## src/rtl/mem_port_arbiter.sv

```systemverilog
// Purpose: shares one single-ported memory between instruction fetch and load/store.
// Latency: read = READ_LAT+2 cycles from request to pulse, store = 2 cycles.
// Backpressure: requests are held by the requesters; stall_if/stall_d freeze them until their pulse.
//
// Ports:
//   clk, rst             clock, asynchronous active-low reset
//   if_req/if_addr       fetch request; if_data/if_valid return the instruction
//   d_re/d_we/d_addr/d_wdata  load/store request; d_rdata/d_done return the result
//   stall_if/stall_d     requester outstanding and not completing this cycle
//   mem_*                memory port; mem_rdata is valid READ_LAT cycles after the mem_re cycle
module mem_port_arbiter #(
  parameter int ABUS      = 32,
  parameter int DBUS      = 32,
  parameter int READ_LAT  = 1,
  parameter int FETCH_MAX = 4
) (
  input  logic            clk,
  input  logic            rst,
  input  logic            if_req,
  input  logic [ABUS-1:0] if_addr,
  output logic [DBUS-1:0] if_data,
  output logic            if_valid,
  input  logic            d_re,
  input  logic            d_we,
  input  logic [ABUS-1:0] d_addr,
  input  logic [DBUS-1:0] d_wdata,
  output logic [DBUS-1:0] d_rdata,
  output logic            d_done,
  output logic            stall_if,
  output logic            stall_d,
  output logic [ABUS-1:0] mem_addr,
  output logic [DBUS-1:0] mem_wdata,
  output logic            mem_re,
  output logic            mem_we,
  input  logic [DBUS-1:0] mem_rdata
);

  localparam int CW = (READ_LAT  < 2) ? 1 : $clog2(READ_LAT + 1);
  localparam int SW = (FETCH_MAX < 2) ? 1 : $clog2(FETCH_MAX + 1);

  typedef enum logic [1:0] {IDLE, ISSUE, WAIT, RESP} state_t;

  state_t          state_q, state_d;
  logic            gnt_if_q;   // 1: transaction in flight belongs to fetch
  logic [CW-1:0]   lat_q;
  logic [SW-1:0]   starve_cnt;

  logic d_req;
  logic any_req;
  logic pick_if;
  logic starved;

  assign d_req   = d_re | d_we;
  assign any_req = if_req | d_req;
  assign starved = (starve_cnt == SW'(FETCH_MAX));
  // Data normally wins; fetch overrides once it has lost FETCH_MAX grants in a row.
  assign pick_if = if_req & (~d_req | starved);

  always_comb begin
    state_d  = state_q;
    if_valid = 1'b0;
    d_done   = 1'b0;
    case (state_q)
      IDLE:  if (any_req) state_d = ISSUE;
      ISSUE: state_d = mem_we ? RESP : WAIT;
      WAIT:  if (lat_q == CW'(1)) state_d = RESP;
      RESP: begin
        state_d  = IDLE;
        if_valid = gnt_if_q;
        d_done   = ~gnt_if_q;
      end
      default: state_d = IDLE;
    endcase
  end

  assign stall_if = if_req & ~if_valid;
  assign stall_d  = d_req & ~d_done;

  always_ff @(posedge clk or negedge rst) begin
    if (!rst) begin
      state_q <= IDLE;
    end else begin
      state_q <= state_d;
    end
  end

  always_ff @(posedge clk or negedge rst) begin
    if (!rst) begin
      gnt_if_q  <= 1'b0;
      lat_q     <= '0;
      mem_addr  <= '0;
      mem_wdata <= '0;
      mem_re    <= 1'b0;
      mem_we    <= 1'b0;
      if_data   <= '0;
      d_rdata   <= '0;
    end else begin
      case (state_q)
        IDLE: begin
          if (any_req) begin
            gnt_if_q <= pick_if;
            if (pick_if) begin
              mem_addr <= if_addr;
              mem_re   <= 1'b1;
            end else begin
              // A simultaneous load and store is carried out as the store alone.
              mem_addr  <= d_addr;
              mem_wdata <= d_wdata;
              mem_we    <= d_we;
              mem_re    <= ~d_we;
            end
          end
        end
        ISSUE: begin
          mem_re <= 1'b0;
          mem_we <= 1'b0;
          lat_q  <= CW'(READ_LAT);
        end
        WAIT: begin
          lat_q <= lat_q - CW'(1);
          if (lat_q == CW'(1)) begin
            if (gnt_if_q) if_data <= mem_rdata;
            else          d_rdata <= mem_rdata;
          end
        end
        default: ;
      endcase
    end
  end

  // Counts data grants taken while fetch was waiting; any gap in if_req forgives the debt.
  always_ff @(posedge clk or negedge rst) begin
    if (!rst) begin
      starve_cnt <= '0;
    end else if (!if_req) begin
      starve_cnt <= '0;
    end else if (state_q == IDLE && any_req) begin
      if (pick_if)       starve_cnt <= '0;
      else if (!starved) starve_cnt <= starve_cnt + SW'(1);
    end
  end

endmodule

```

## config.mk

```make
export PLATFORM = ihp-sg13g2
export DESIGN_NAME = mem_port_arbiter
export DESIGN_NICKNAME = d
export VERILOG_FILES = /design/src/rtl/mem_port_arbiter.sv
export SDC_FILE = /design/constraint.sdc
export NUM_CORES = 1
export LEC_CHECK = 0
export ABC_AREA = 1
export BUFFER_PORTS_ARGS = -buffer_cell sg13g2_buf_4
export CORE_ASPECT_RATIO = 1.75
export CORE_MARGIN = 30
export CORE_UTILIZATION = 54
export CTS_BUF_LIST = sg13g2_buf_4
export CTS_CLUSTER_DIAMETER = 50
export DETAILED_ROUTE_END_ITERATION = 8
export HOLD_SLACK_MARGIN = 0.08
export PLACE_DENSITY = 0.95
export RECOVER_POWER = 100
export SYNTH_ARGS = -nofsm -noshare
export SYNTH_HDL_FRONTEND = slang
export SYNTH_SLANG_ARGS = --single-unit
```

## constraint.sdc

```tcl
create_clock -name clk -period 2 [get_ports clk]
set_input_delay 0.4 -clock clk [delete_from_list [all_inputs] [get_ports clk]]
set_output_delay 0.4 -clock clk [all_outputs]
set_load 0.02 [all_outputs]
```

## ihp-sg13g2_excerpts/config.mk

```make
# Some lines of ihp-sg13g2/config.mk
# A value set with ?= is a default, which the design's own settings replace.
export DONT_USE_CELLS += \
sg13g2_lgcp_1 \
sg13g2_sighold \
sg13g2_slgcp_1 \
sg13g2_dfrbp_2
export IO_PLACER_V ?= Metal2
export IO_PLACER_H ?= Metal3
export CORE_MARGIN ?= 17.5
export PLACE_DENSITY ?= 0.65
export MIN_ROUTING_LAYER    ?= Metal2
export MAX_ROUTING_LAYER    ?= Metal5
```

## ihp-sg13g2_excerpts/tech.lef

```lef
# Some lines of ihp-sg13g2/lef/sg13g2_tech.lef
LAYER Metal1
  TYPE ROUTING ;
  DIRECTION HORIZONTAL ;
  PITCH 0.42 ;
  WIDTH 0.16 ;
END Metal1
LAYER Metal2
  TYPE ROUTING ;
  DIRECTION VERTICAL ;
  PITCH 0.48 ;
  WIDTH 0.20 ;
END Metal2
LAYER Metal3
  TYPE ROUTING ;
  DIRECTION HORIZONTAL ;
  PITCH 0.42 ;
  WIDTH 0.20 ;
END Metal3
LAYER Metal4
  TYPE ROUTING ;
  DIRECTION VERTICAL ;
  PITCH 0.48 ;
  WIDTH 0.20 ;
END Metal4
LAYER Metal5
  TYPE ROUTING ;
  DIRECTION HORIZONTAL ;
  PITCH 0.42 ;
  WIDTH 0.20 ;
END Metal5
# Some lines of ihp-sg13g2/lef/sg13g2_stdcell.lef
SITE CoreSite
  CLASS CORE ;
  SIZE 0.48 BY 3.78 ;
END CoreSite
```

## ihp-sg13g2_excerpts/setRC.tcl

```tcl
# Some lines of ihp-sg13g2/setRC.tcl
# kohm/um and pF/um, for estimates until the routed wires are extracted.
set_layer_rc -layer Metal2 -resistance 2.53519E-03 -capacitance 1.69121E-04
set_layer_rc -layer Metal3 -resistance 1.54329E-03 -capacitance 1.82832E-04
set_layer_rc -layer Metal4 -resistance 6.31424E-04 -capacitance 1.66454E-04
set_layer_rc -layer Metal5 -resistance 6.84051E-04 -capacitance 8.57431E-05
set_wire_rc -signal -resistance 2.07259E-03 -capacitance 1.73072E-04
set_wire_rc -clock -resistance 2.48603E-03 -capacitance 1.44812E-04
```

## ihp-sg13g2_excerpts/cells.lib

```liberty
/* Excerpt of the cell library that the flow read, with its values unchanged. It holds, for a
   selection of cell families, the type with the most instances after synthesis of the first run. It
   also covers part of the worst setup path after layout of the first run. Some of that path's arcs
   have their delay table, in full. Further tables are examples, with their first few index points
   only. Everything else is left out. */
/* ihp-sg13g2/lib/sg13g2_stdcell_typ_1p20V_25C.lib */
library (sg13g2_stdcell_typ_1p20V_25C) {
  delay_model : table_lookup;
  capacitive_load_unit (1,pf);
  leakage_power_unit : "1pW";
  time_unit : "1ns";
  voltage_unit : "1V";
  input_threshold_pct_fall : 50;
  input_threshold_pct_rise : 50;
  nom_temperature : 25;
  nom_voltage : 1.2;
  output_threshold_pct_fall : 50;
  output_threshold_pct_rise : 50;
  slew_lower_threshold_pct_fall : 20;
  slew_lower_threshold_pct_rise : 20;
  slew_upper_threshold_pct_fall : 80;
  slew_upper_threshold_pct_rise : 80;
  operating_conditions (sg13g2_stdcell_typ_1p20V_25C) {
    process : 1;
    temperature : 25;
    voltage : 1.2;
  }
  lu_table_template (TIMING_DELAY_7x7ds1) {
    variable_1 : input_net_transition;
    variable_2 : total_output_net_capacitance;
  }
  power_lut_template (passive_POWER_7x1ds1) {
    variable_1 : input_transition_time;
  }
  cell (sg13g2_dfrbpq_1) {
    area : 48.9888;
    cell_leakage_power : 510.516;
    pin (Q) {
      direction : "output";
      function : "IQ";
      max_capacitance : 0.3;
      timing () {
        related_pin : "CLK";
        timing_sense : non_unate;
        timing_type : rising_edge;
        cell_fall (TIMING_DELAY_7x7ds1) {
          index_1 ("0.0186, 0.0966, 0.174, 0.3294, 0.6408, 1.263, 2.5074");
          index_2 ("0.001, 0.0234, 0.039, 0.0648, 0.108, 0.18, 0.3");
          values ( \
            "0.154285, 0.209118, 0.243731, 0.300859, 0.396453, 0.555453, 0.820278", \
            "0.191894, 0.246853, 0.281603, 0.338701, 0.434144, 0.593605, 0.857955", \
            "0.217177, 0.272107, 0.306819, 0.363899, 0.459339, 0.618299, 0.883161", \
            "0.253708, 0.308658, 0.343414, 0.400468, 0.495945, 0.654813, 0.919667", \
            "0.304544, 0.359502, 0.394272, 0.451322, 0.546755, 0.705678, 0.97054", \
            "0.373717, 0.428682, 0.463415, 0.520528, 0.615938, 0.774976, 1.03977", \
            "0.460282, 0.51517, 0.549932, 0.607023, 0.702482, 0.861511, 1.12629" \
          );
        }
      }
    }
    pin (CLK) {
      direction : "input";
      capacitance : 0.00276968;
      rise_capacitance : 0.00296935;
      fall_capacitance : 0.00253673;
      internal_power () {
        rise_power (passive_POWER_7x1ds1) {
          index_1 ("0.0186, 0.0966");
          values ( \
            "0.0110468, 0.0106605" \
          );
        }
      }
    }
    pin (D) {
      direction : "input";
      capacitance : 0.00141962;
      rise_capacitance : 0.00140953;
      fall_capacitance : 0.00142972;
    }
    pin (RESET_B) {
      direction : "input";
      capacitance : 0.00508666;
      rise_capacitance : 0.00509659;
      fall_capacitance : 0.00507838;
    }
    ff (IQ,IQN) {
      clear : "RESET_B'";
      clocked_on : "CLK";
      next_state : "D";
    }
  }
  cell (sg13g2_inv_1) {
    area : 5.4432;
    cell_leakage_power : 63.0032;
    pin (Y) {
      direction : "output";
      function : "!(A)";
      max_capacitance : 0.3;
    }
    pin (A) {
      direction : "input";
      capacitance : 0.00286745;
      rise_capacitance : 0.0029192;
      fall_capacitance : 0.00281571;
    }
  }
  cell (sg13g2_inv_8) {
    area : 18.144;
    pin (Y) {
      direction : "output";
      function : "!(A)";
      max_capacitance : 2.4;
      timing () {
        related_pin : "A";
        timing_sense : negative_unate;
        timing_type : combinational;
        cell_rise (TIMING_DELAY_7x7ds1) {
          index_1 ("0.0186, 0.0966, 0.174, 0.3294, 0.6408, 1.263, 2.5074");
          index_2 ("0.001, 0.1872, 0.312, 0.5184, 0.864, 1.44, 2.4");
          values ( \
            "0.0163317, 0.0846279, 0.12808, 0.199868, 0.319812, 0.520044, 0.853016", \
            "0.0300496, 0.127015, 0.172225, 0.244338, 0.364367, 0.565383, 0.897713", \
            "0.0366033, 0.160663, 0.211124, 0.285928, 0.406703, 0.606652, 0.940107", \
            "0.0441293, 0.212411, 0.276005, 0.363332, 0.492021, 0.694798, 1.02802", \
            "0.0523154, 0.28743, 0.373348, 0.487656, 0.642536, 0.864862, 1.20697", \
            "0.0593359, 0.384414, 0.507394, 0.663035, 0.869787, 1.14378, 1.53119", \
            "0.062054, 0.504316, 0.679407, 0.904246, 1.1909, 1.56416, 2.05753" \
          );
        }
      }
    }
    pin (A) {
      direction : "input";
      capacitance : 0.0224507;
      rise_capacitance : 0.0228521;
      fall_capacitance : 0.0220493;
    }
  }
  cell (sg13g2_nand2_1) {
    area : 7.2576;
    cell_leakage_power : 81.2456;
    pin (Y) {
      direction : "output";
      function : "!(A*B)";
      max_capacitance : 0.3;
    }
    pin (A) {
      direction : "input";
      capacitance : 0.00288593;
      rise_capacitance : 0.00292764;
      fall_capacitance : 0.00284422;
    }
    pin (B) {
      direction : "input";
      capacitance : 0.00297812;
      rise_capacitance : 0.00309603;
      fall_capacitance : 0.0028602;
    }
  }
  cell (sg13g2_o21ai_1) {
    area : 9.072;
    cell_leakage_power : 126.64;
    pin (Y) {
      direction : "output";
      function : "!((A1+A2)*B1)";
      max_capacitance : 0.3;
      timing () {
        related_pin : "A2";
        timing_sense : negative_unate;
        timing_type : combinational;
        cell_rise (TIMING_DELAY_7x7ds1) {
          index_1 ("0.0186, 0.0966, 0.174, 0.3294, 0.6408, 1.263, 2.5074");
          index_2 ("0.001, 0.0234, 0.039, 0.0648, 0.108, 0.18, 0.3");
          values ( \
            "0.0584838, 0.216364, 0.323736, 0.501108, 0.797254, 1.29094, 2.11355", \
            "0.0878974, 0.251992, 0.359716, 0.537206, 0.834034, 1.32767, 2.1505", \
            "0.108542, 0.286795, 0.394957, 0.572486, 0.869307, 1.3633, 2.186", \
            "0.138326, 0.351492, 0.466028, 0.646014, 0.942668, 1.43697, 2.25916", \
            "0.182284, 0.454787, 0.590403, 0.787454, 1.09313, 1.58775, 2.4096", \
            "0.246029, 0.602823, 0.773941, 1.01491, 1.36082, 1.8818, 2.7062", \
            "0.341258, 0.812032, 1.03885, 1.34698, 1.78162, 2.39048, 3.28783" \
          );
        }
      }
    }
    pin (A1) {
      direction : "input";
      capacitance : 0.00337155;
      rise_capacitance : 0.00346418;
      fall_capacitance : 0.00327892;
    }
    pin (A2) {
      direction : "input";
      capacitance : 0.0033406;
      rise_capacitance : 0.00352754;
      fall_capacitance : 0.00315366;
    }
    pin (B1) {
      direction : "input";
      capacitance : 0.00320963;
      rise_capacitance : 0.00329962;
      fall_capacitance : 0.00311964;
    }
  }
}
```

-- Word-level counts from Yosys, hierarchy flattened
Index checks and enable logic that the tools add are counted.
W data, S select, Z words.
- $add $sub $neg: 2
- reduce and logical (&&, ||, !) cells: 12
- shift operators: 0
- muxes and demuxes: 18
- multiply operators: 0
- eq/ne operators: 9
- div/mod/pow operators: 0
- magnitude comparators: 0
- bitwise operators: 12
- operators by type and width (cell ; count):
    $mux W32 ; 1
    $mux W3 ; 4
    $reduce_and A3 Y1 ; 4
    $pmux W2 S4 ; 1
    $reduce_and A2 Y1 ; 4
    $mux W1 ; 7
    $ne A2 B2 Y1 const B ; 3
    $not A1 Y1 ; 6
    $pmux W1 S2 ; 3
    $eq A2 B2 Y1 const B ; 2
    $mux W2 ; 2
    $reduce_bool A2 Y1 ; 2
    $add A3 B1 Y3 const B ; 1
    $and A1 B1 Y1 ; 3
    $eq A3 B3 Y1 const B ; 1
    $ne A3 B3 Y1 const B ; 1
    $or A1 B1 Y1 ; 3
    $eq A2 B1 Y1 const B ; 1
    $logic_not A2 Y1 ; 1
    $ne A2 B1 Y1 const B ; 1
    $logic_and A1 B1 Y1 ; 1
    $sub A1 B1 Y1 const B ; 1
- bits in registers: 137
- output and inout port bits: 134
- word-level logic and storage cells: 63
- bits in writable memories: 0
- input bits: 133
- latch bits: 0
- memories: 0
- ROM bits: 0

-- Depth between registers and ports, before layout
Gate-level depths: netlist of the first run.
- depth in word-level cells: 7
- depth in mapped cells: 11
- gate-level depth less buffers: 8

-- Least setup slack after synthesis of the first run
Ideal clock, no wire load.
- kind: input to register
- from: input port d_we
- to: register mem_wdata[23]
- stages: 11
- arrival time: 1.027 ns
- setup time: 0.126 ns
- required time: 1.874 ns
- path slack: 0.847 ns
- path buffers: 4
- path through: nor2_2 -> inv_1 -> nand2_2 -> buf_8 -> nand2_1 -> buf_2 -> nand2_2 -> buf_8 -> buf_8 -> nand2_1 -> o21ai_1
- cells in the longest elaborated chain, start to end: 6
- elaborated cells on any way between the ends: 7
- classes of those cells: 6 x bitwise; 1 x reduce/logical
- RTL lines (element ; RTL line ; RTL):
    start, declared ; 24 ; input logic d_we,
    $or A1 B1 Y1 (*) ; 53 ; assign d_req = d_re | d_we;
    $not A1 Y1 ; 57 ; assign pick_if = if_req & (~d_req | starved);
    $or A1 B1 Y1 ; 57 ;
    $and A1 B1 Y1 ; 57 ;
    $not A1 Y1 (no line) ; -- ;
    $reduce_and A3 Y1 (no line) (*) ; -- ;
    end signal, assigned ; 108 ; mem_wdata <= d_wdata;
    end, declared ; 32 ; output logic [DBUS-1:0] mem_wdata,
Every way passes the cells marked *; elsewhere a longest branch is shown, timed or not.
A chain may end at the register's enable or synchronous reset.

-- Worst setup path in the final report of the first run
- from: register state_q[1]
- to: register mem_wdata[26]
- cells in the longest elaborated chain, start to end: 2
- RTL lines (element ; RTL line ; RTL):
    start, declared ; 43 ; state_t state_q, state_d;
    start signal, assigned ; 83 ; state_q <= state_d;
    $logic_not A2 Y1 ; 98 ; case (state_q)
    $reduce_and A3 Y1 (no line) ; -- ;
Every way passes these cells.

-- Cells and area after synthesis of the first run, for the excerpt's cell types
- instances and area (cell type ; count ; area (µm²)):
    nand2_1 ; 141 ; 1023.3
    dfrbpq_1 ; 137 ; 6711.5
    o21ai_1 ; 99 ; 898.1
    inv_1 ; 69 ; 375.6
    inv_8 ; 1 ; 18.1
    other types (16) ; 174 ; 1763.6
    all cells ; 621 ; 10790.2

-- Slew, load and delay along the final worst setup path of the first run
Extracted parasitics: loads include the wires, and delays are computed at the effective capacitance, not at the whole load.
- kind: register to register
- clock arrival at the launching flip-flop: 0.3716 ns
- arcs (cell type ; timing arc ; transitions ; input wire delay (ns) ; input transition (ns) ; load (pF) ; arc delay (ns)):
    dfrbpq_1 ; CLK -> Q ; rise -> fall ; 0.0000 ; 0.0366 ; 0.0204 ; 0.2104
    inv_1 ; A -> Y ; fall -> rise ; 0.0002 ; 0.0703 ; 0.0192 ; 0.0979
    nand2_1 ; A -> Y ; rise -> fall ; 0.0001 ; 0.0925 ; 0.0117 ; 0.1052
    inv_1 ; A -> Y ; fall -> rise ; 0.0001 ; 0.0864 ; 0.0281 ; 0.1351
    nand2_1 ; B -> Y ; rise -> fall ; 0.0001 ; 0.1241 ; 0.0271 ; 0.1916
    inv_8 ; A -> Y ; fall -> rise ; 0.0003 ; 0.1658 ; 0.0215 ; 0.0492
    nand2_1 ; B -> Y ; rise -> fall ; 0.0002 ; 0.0409 ; 0.0258 ; 0.1480
    buf_1 ; A -> X ; fall -> fall ; 0.0008 ; 0.1661 ; 0.0262 ; 0.1674
    buf_1 ; A -> X ; fall -> fall ; 0.0002 ; 0.0883 ; 0.0404 ; 0.1763
    o21ai_1 ; A2 -> Y ; fall -> rise ; 0.0004 ; 0.1299 ; 0.0091 ; 0.1580
- arrival time: 1.8132 ns
- required time: 2.2228 ns
- path slack: 0.4095 ns

==> flow_summary.toml, run 1 <==
[run_status]
outcome = "complete, but fails checks"
violations = "fanout limit"

[timing]
drv_fanout = 1
max_freq_mhz = 628.7
fin_setup_tns_ns = 0
worst_pin_slew_ns = 0.3255
final-hold-violation-count = 0
clock_skew_ns = 0.01454
max_slew_margin = 0.8702
setup_violations = 0
timing.final.crit_share = 0.7952
rsz0062_at_grt = "no"
layout_min_cycle_time_ns = 1.590
drv_slew = 0

[setup_path]
cp.required_ns = 2.22
crit_path_start = "state_q[1]"
startpoint_type = "flip-flop"
rr_startpoint = "state_q[1]"
crit_arrival_ns = 1.81
crit_buf_inv = 5
critical_path_class = "reg2reg"
endpoint_kind = "flip-flop"
critical_path.slowest_cell = "dfrbpq_1"
cpLargestDelayFamily = "buffers and inverters"
crit_path_frequent_cell = "nand2_1"
max_stage_delay_ns = 0.21
crit_chain = "inv_1 -> nand2_1 -> inv_1 -> nand2_1 -> inv_8 -> nand2_1 -> buf_1 -> buf_1 -> o21ai_1"
cp_max_fo = 8

[cts]
hold_buffers = 0
h-tree-depth = 5
clockBufferDepth = 3
cts_made_buffers = 49
cts_sinks = 137
clk_pin_slew_ns = 0.04
clkLatencyLatePin_ns = 0.38
root_buffer = "buf_4"
cts_setup_buffers = 0
cts_resized = 0
cts_tree = "done"

[floorplanning]
die_h_microns = 247
die_area_sq_um = 41210
tap_cells = 0
start_util = 0.5467
placementRows = 49
fp.coreArea_sq_um = 19740
io_pins = 267
die_w_microns = 166.9

[logic_synthesis]
synth.distinct_cells = 21
synth_top_flop_cell = "dfrbpq_1"
syn_nets = 754
yosysTopAreaCellShare = 0.6220
yosysTopAreaCell = "dfrbpq_1"
synthCells = 621
ys_warn_count = 1
ys_ff_latch = 137
syn-cell-area_sq_um = 10790
syn-mean-instance-area_sq_um = 17.38
synthTopCellsByArea = "dfrbpq_1 62%, nand2_1 9.5%, o21ai_1 8.3%"
synth_seq_area_share = 0.6220

[grt]
grt_max_degree = 17
globalRouteOverflowTotal = 0
antenna_found_initial = 0
grt_usage = 0.1074
grt_pass1_wl_microns = 48240
grt_pass1_vias = 5838

[placed_design]
dp_hpwl_microns = 26440
io_buffer_count = 266
dpl.cell_count = 935
place_congestion = 0.6177

[detailed_routing]
drt-wirelength-per-cell_microns = 33.35
avgViaCountPerCell = 5.952
dr.pass1.iters = 4
dr_total_vias = 5910
drt-initial-drc-count = 441
route.detailed.drc = 0
ant_nets = 0
drt-total-wl_microns = 33120

[layout]
multiInputGateArea_sq_um = 3114
fillerInstances = 834
num-nets-final = 1119
instances_no_fill = 993
n_antenna_cell = 0
area_delta_synth_final_pct = 34.79
regArea_sq_um = 6711
drive_gt1_frac = 0.1843

[min_path]
hp-start = "d_wdata[3]"
hold_path_class = "in2reg"

[power_and_ir_drop]
peakVddDrop_mv = 13.93
power_density_nw_per_um2 = 767.1
leakage_nw = 443.3

[run]
maxCapViolCount = 0
metrics by stage:
step | setup slack, ns | utilization | power, mW | area (sq um) | hold WS (ns)
2_1_floorplan | 0.8471 | - | 8.055 | 10790 | 0.2799
3_3_place_gp | 0.5153 | 0.7496 | 10.15 | 14790 | 0.2796
3_5_place_dp | 0.4300 | 0.7496 | 10.35 | 14790 | 0.2850
4_1_cts | 0.5180 | 0.7881 | 12.04 | 15550 | 0.1835
5_1_grt | 0.2802 | 0.7369 | 11.70 | 14540 | 0.1510
6_report | 0.4095 | 0.7369 | 11.16 | 14540 | 0.2017
sequential cells by signal, summed over array words and instances, names as in the netlist:
register    cells
gnt_if_q        1
if_data        32
lat_q           1
starve_cnt      3
state_q         2
mem_we          1
mem_wdata      32
mem_re          1
mem_addr       32
d_rdata        32
cells in the mapped netlist (2+ instances only):
| master | number |
|---|---|
| a21oi_1 | 4 |
| inv_4 | 2 |
| nor2b_1 | 3 |
| buf_2 | 22 |
| o21ai_1 | 99 |
| nor2_1 | 13 |
| nand2_2 | 4 |
| inv_2 | 2 |
| inv_1 | 69 |
| nand3_1 | 66 |
| nand2_1 | 141 |
| buf_1 | 9 |
| dfrbpq_1 | 137 |
| buf_4 | 3 |
| nand4_1 | 32 |
| nor3_1 | 2 |
| buf_8 | 9 |
metal layers:
layer / vias to the layer above / GRT usage / wire (microns)
Metal1: 2889 / - / -
Metal2: 2782 / 0.2785 / 17330
Metal3: 237 / 0.1617 / 14510
Metal4: 2 / 0.002698 / 1255
Metal5: - / 0 / 13
path summary, 6_finish.rpt:
kind,end,slack (ns),cells past startpoint
max,mem_wdata[26],0.41,9
min,mem_wdata[3],0.20,3
max reg2reg,mem_wdata[26],0.41,9
min reg2reg,d_rdata[9],0.29,2
max in group asynchronous,if_data[12],0.91,4
min in group asynchronous,d_rdata[25],0.37,1
worst register-to-register path: cells and delay by family, from the launching register on:
kind	cells	stage delay (ns)
buffers and inverters	5	0.64
and+or+nand+nor	3	0.45
DFF	1	0.21
AOI/OAI and AO/OA	1	0.16
power breakdown:
group | internal (mW) | switching (mW) | total (mW)
Clock | 0.906 | 0.726 | 1.63
Combinational | 1.12 | 2.39 | 3.51
Sequential | 5.54 | 0.469 | 6.01
area by class of cell:
cell class              instances  area share
clock buffers                  49     0.04890
flip-flops and latches        137      0.4615
clock inverters                 9    0.003368
multi-input cells             367      0.2141
inverters                      74     0.02869
repair buffers                357      0.2435
cell usage in the layout, fill, tap and decap left out:
cell type / count
a221oi_1: 1
nor2_1: 13
a21oi_1: 4
nand2_1: 145
xnor2_1: 1
nand4_1: 32
nor2_2: 1
nor3_1: 2
inv_2: 1
inv_1: 81
dfrbpq_1: 137
o21ai_1: 99
buf_4: 180
inv_8: 1
nand3_1: 66
nor2b_1: 3
buf_1: 226
kinds of logic (layout without fill, tap and decap cells):
| group | Yosys count | after routing | synth area share |
|---|---|---|---|
| and+or+nand+nor | 262 | 262 | 0.2006 |
| AOI/OAI and AO/OA | 104 | 104 | 0.08794 |
| DFF | 137 | 137 | 0.6220 |
| xor gates and xnor gates | 1 | 1 | 0.001345 |
| buffers and inverters | 117 | 489 | 0.08811 |
(Power assumes the default switching activity.)
==> run 2: changes to the inputs <==
--- a/config.mk
+++ b/config.mk
@@ -9,12 +9,12 @@
 export BUFFER_PORTS_ARGS = -buffer_cell sg13g2_buf_4
 export CORE_ASPECT_RATIO = 1.75
 export CORE_MARGIN = 30
-export CORE_UTILIZATION = 54
+export CORE_UTILIZATION = 50
 export CTS_BUF_LIST = sg13g2_buf_4
 export CTS_CLUSTER_DIAMETER = 50
 export DETAILED_ROUTE_END_ITERATION = 8
 export HOLD_SLACK_MARGIN = 0.08
-export PLACE_DENSITY = 0.95
+export PLACE_DENSITY = 0.94
 export RECOVER_POWER = 100
 export SYNTH_ARGS = -nofsm -noshare
 export SYNTH_HDL_FRONTEND = slang
==> constraint.sdc (replaced) <==
create_clock -name clk -period 1.6 [get_ports clk]
set_input_delay 0.32 -clock clk [delete_from_list [all_inputs] [get_ports clk]]
set_output_delay 0.32 -clock clk [all_outputs]
set_load 0.02 [all_outputs]
==> run 2 against run 1 <==
  * The run still ends with fanout limit unresolved
  * Final cell count is 0.81% higher
  * Maximum frequency is 14% higher
  * Sequential share of layout area is 0.43 points lower
  * Critical path depth is 1 lower
  * Worst hold slack worse by 0.094 ns
  * First-iteration DRC count is 6.1% lower
  * Via count is 0.22% lower
  * Cell area is 0.94% higher
  * Combinational power is 24% higher
  * Critical endpoint is now if_data[15]
  * Largest cell class unchanged
  * Highest routed layer unchanged
==> flow_summary.toml, run 2 (synthesized netlist as in run 1, its figures left out) <==
[run_status]
outcome = "complete, but fails checks"
violations = "fanout limit"

[power_and_ir_drop]
leakage_nw = 526.2
clkPwrFrac = 0.148
power.switching_mw = 4.399
peakVddDrop_mv = 11.68
switching_share = 0.3165
power_frac_seq = 0.539
p_comb_frac = 0.313
power_density_nw_per_um2 = 946.8
total_power_mw = 13.90
p_int_mw = 9.499

[timing]
setup_violations = 0
drv_fanout = 1
fin_hold_ws_ns = 0.1077
fin_setup_tns_ns = 0
drv_slew = 0
rsz0062_at_grt = "no"
max_slew_margin = 0.8948
clock_skew_ns = 0.02113
layout_min_cycle_time_ns = 1.396
timing.final.crit_share = 0.8727
final-hold-violation-count = 0
worst_pin_slew_ns = 0.2638
max_freq_mhz = 716.1

[layout]
num-nets-final = 1127
post-route-util = 0.6898
area_delta_synth_final_pct = 36.05
instances_no_fill = 1001
layout_commonest_cell = "buf_1"
drive_gt1_frac = 0.1888
final_cell_mix = "226 x buf_1, 180 x buf_4, 143 x nand2_1"
n_antenna_cell = 0

[grt]
globalRouteOverflowTotal = 0
grt_pass1_wl_microns = 44830
grt_max_degree = 17
antenna_found_initial = 0
grt_usage = 0.09607
grt_pass1_vias = 5581

[placed_design]
dpl.cell_count = 938
io_buffer_count = 266
dp_hpwl_microns = 26470
place_congestion = 0.5709

[floorplanning]
die_h_microns = 254.3
tap_cells = 0
io_pins = 267
placementRows = 51
fp.coreArea_sq_um = 21280
die_area_sq_um = 43500
start_util = 0.5070
die_w_microns = 171.1

[run]
maxCapViolCount = 0

[detailed_routing]
drt-initial-drc-count = 414
ant_nets = 0
dr.pass1.iters = 5
drt-wirelength-per-cell_microns = 31.96
wl_metal3_microns = 12320
avgViaCountPerCell = 5.891
route.detailed.drc = 0
drt-total-wl_microns = 31990
dr_total_vias = 5897
wl_metal2_microns = 17830
wl_metal4_microns = 1836

[cts]
clk_pin_slew_ns = 0.05
cts_tree = "done"
cts_resized = 0
root_buffer = "buf_4"
h-tree-depth = 5
cts_sinks = 137
cts_made_buffers = 49
clockBufferDepth = 3
clkLatencyLatePin_ns = 0.38

[setup_path]
cp.required_ns = 1.85
cp_max_fo = 8
crit_arrival_ns = 1.65
endpoint_kind = "flip-flop"
startpoint_type = "flip-flop"
critical_path_class = "reg2reg"

[min_path]
hold_path_class = "in2reg"
-- run 2: cell types whose count changed in the layout (fill, tap and decap cells not counted) --
cell,previous run,this run
dlygate4sd3_1,0,5
buf_2,0,2
nand2_1,145,143
nand2_2,0,2
buf_8,0,1
inv_1,81,80
inv_4,0,1
-- run 2: per-stage QoR --
step | setup slack [ns] | instance area [sq um]
after floorplan | 0.5271 | 10790
after global placement | 0.2450 | 14880
after detailed placement | 0.1771 | 14890
after CTS | 0.2210 | 15650
after global routing | 0.07219 | 14680
final | 0.2036 | 14680
-- run 2: what timing repair did --
item	4_1_cts	5_1_grt
endpoints found under the hold margin	0	5
hold buffers	0	5
setup buffers	0	0
-- run 2: power groups by stage --
stage	clock network [mW]	registers, mW	logic, mW
2_1_floorplan	0	8.31	1.76
3_3_place_gp	0	7.58	5.19
3_5_place_dp	0	7.62	5.39
4_1_cts	2.07	7.59	5.41
5_1_grt	2.23	7.62	4.76
6_report	2.05	7.49	4.35
-- run 2: path summary, 6_finish.rpt --
path,start,to,slack [ns],depth (start not counted)
min in group asynchronous,rst,mem_addr[21],0.40,2
setup reg to reg,state_q[1],if_data[15],0.20,8
hold reg to reg,mem_wdata[16],mem_wdata[16],0.29,2
max in group asynchronous,rst,if_data[17],0.79,3
hold / removal,d_wdata[0],mem_wdata[0],0.11,3
setup / recovery,state_q[1],if_data[15],0.20,8
-- run 2: critical path: stages, from the launching register on --
cell and delay [ns]:
dfrbpq_1 0.22, inv_1 0.10, nor3_1 0.21, nand2_1 0.08, buf_1 0.17, buf_1 0.18
buf_1 0.18, nand2_1 0.08, o21ai_1 0.06
-- run 2: final cells by class --
type	instances	area, sq um
Sequential cell	137	6711
Multi-Input combinational cell	367	3121
Clock buffer	49	711.2
Clock inverter	9	48.99
Timing Repair Buffer	365	3665
Inverter	74	422.8
Fill cell	987	6603
-- run 2: metal layers --
metal	vias up	share of wire	track usage
Metal5	-	0.000063	0
Metal4	2	0.057	0.005985
Metal3	258	0.39	0.1273
Metal2	2731	0.56	0.2655
Metal1	2906	-	-
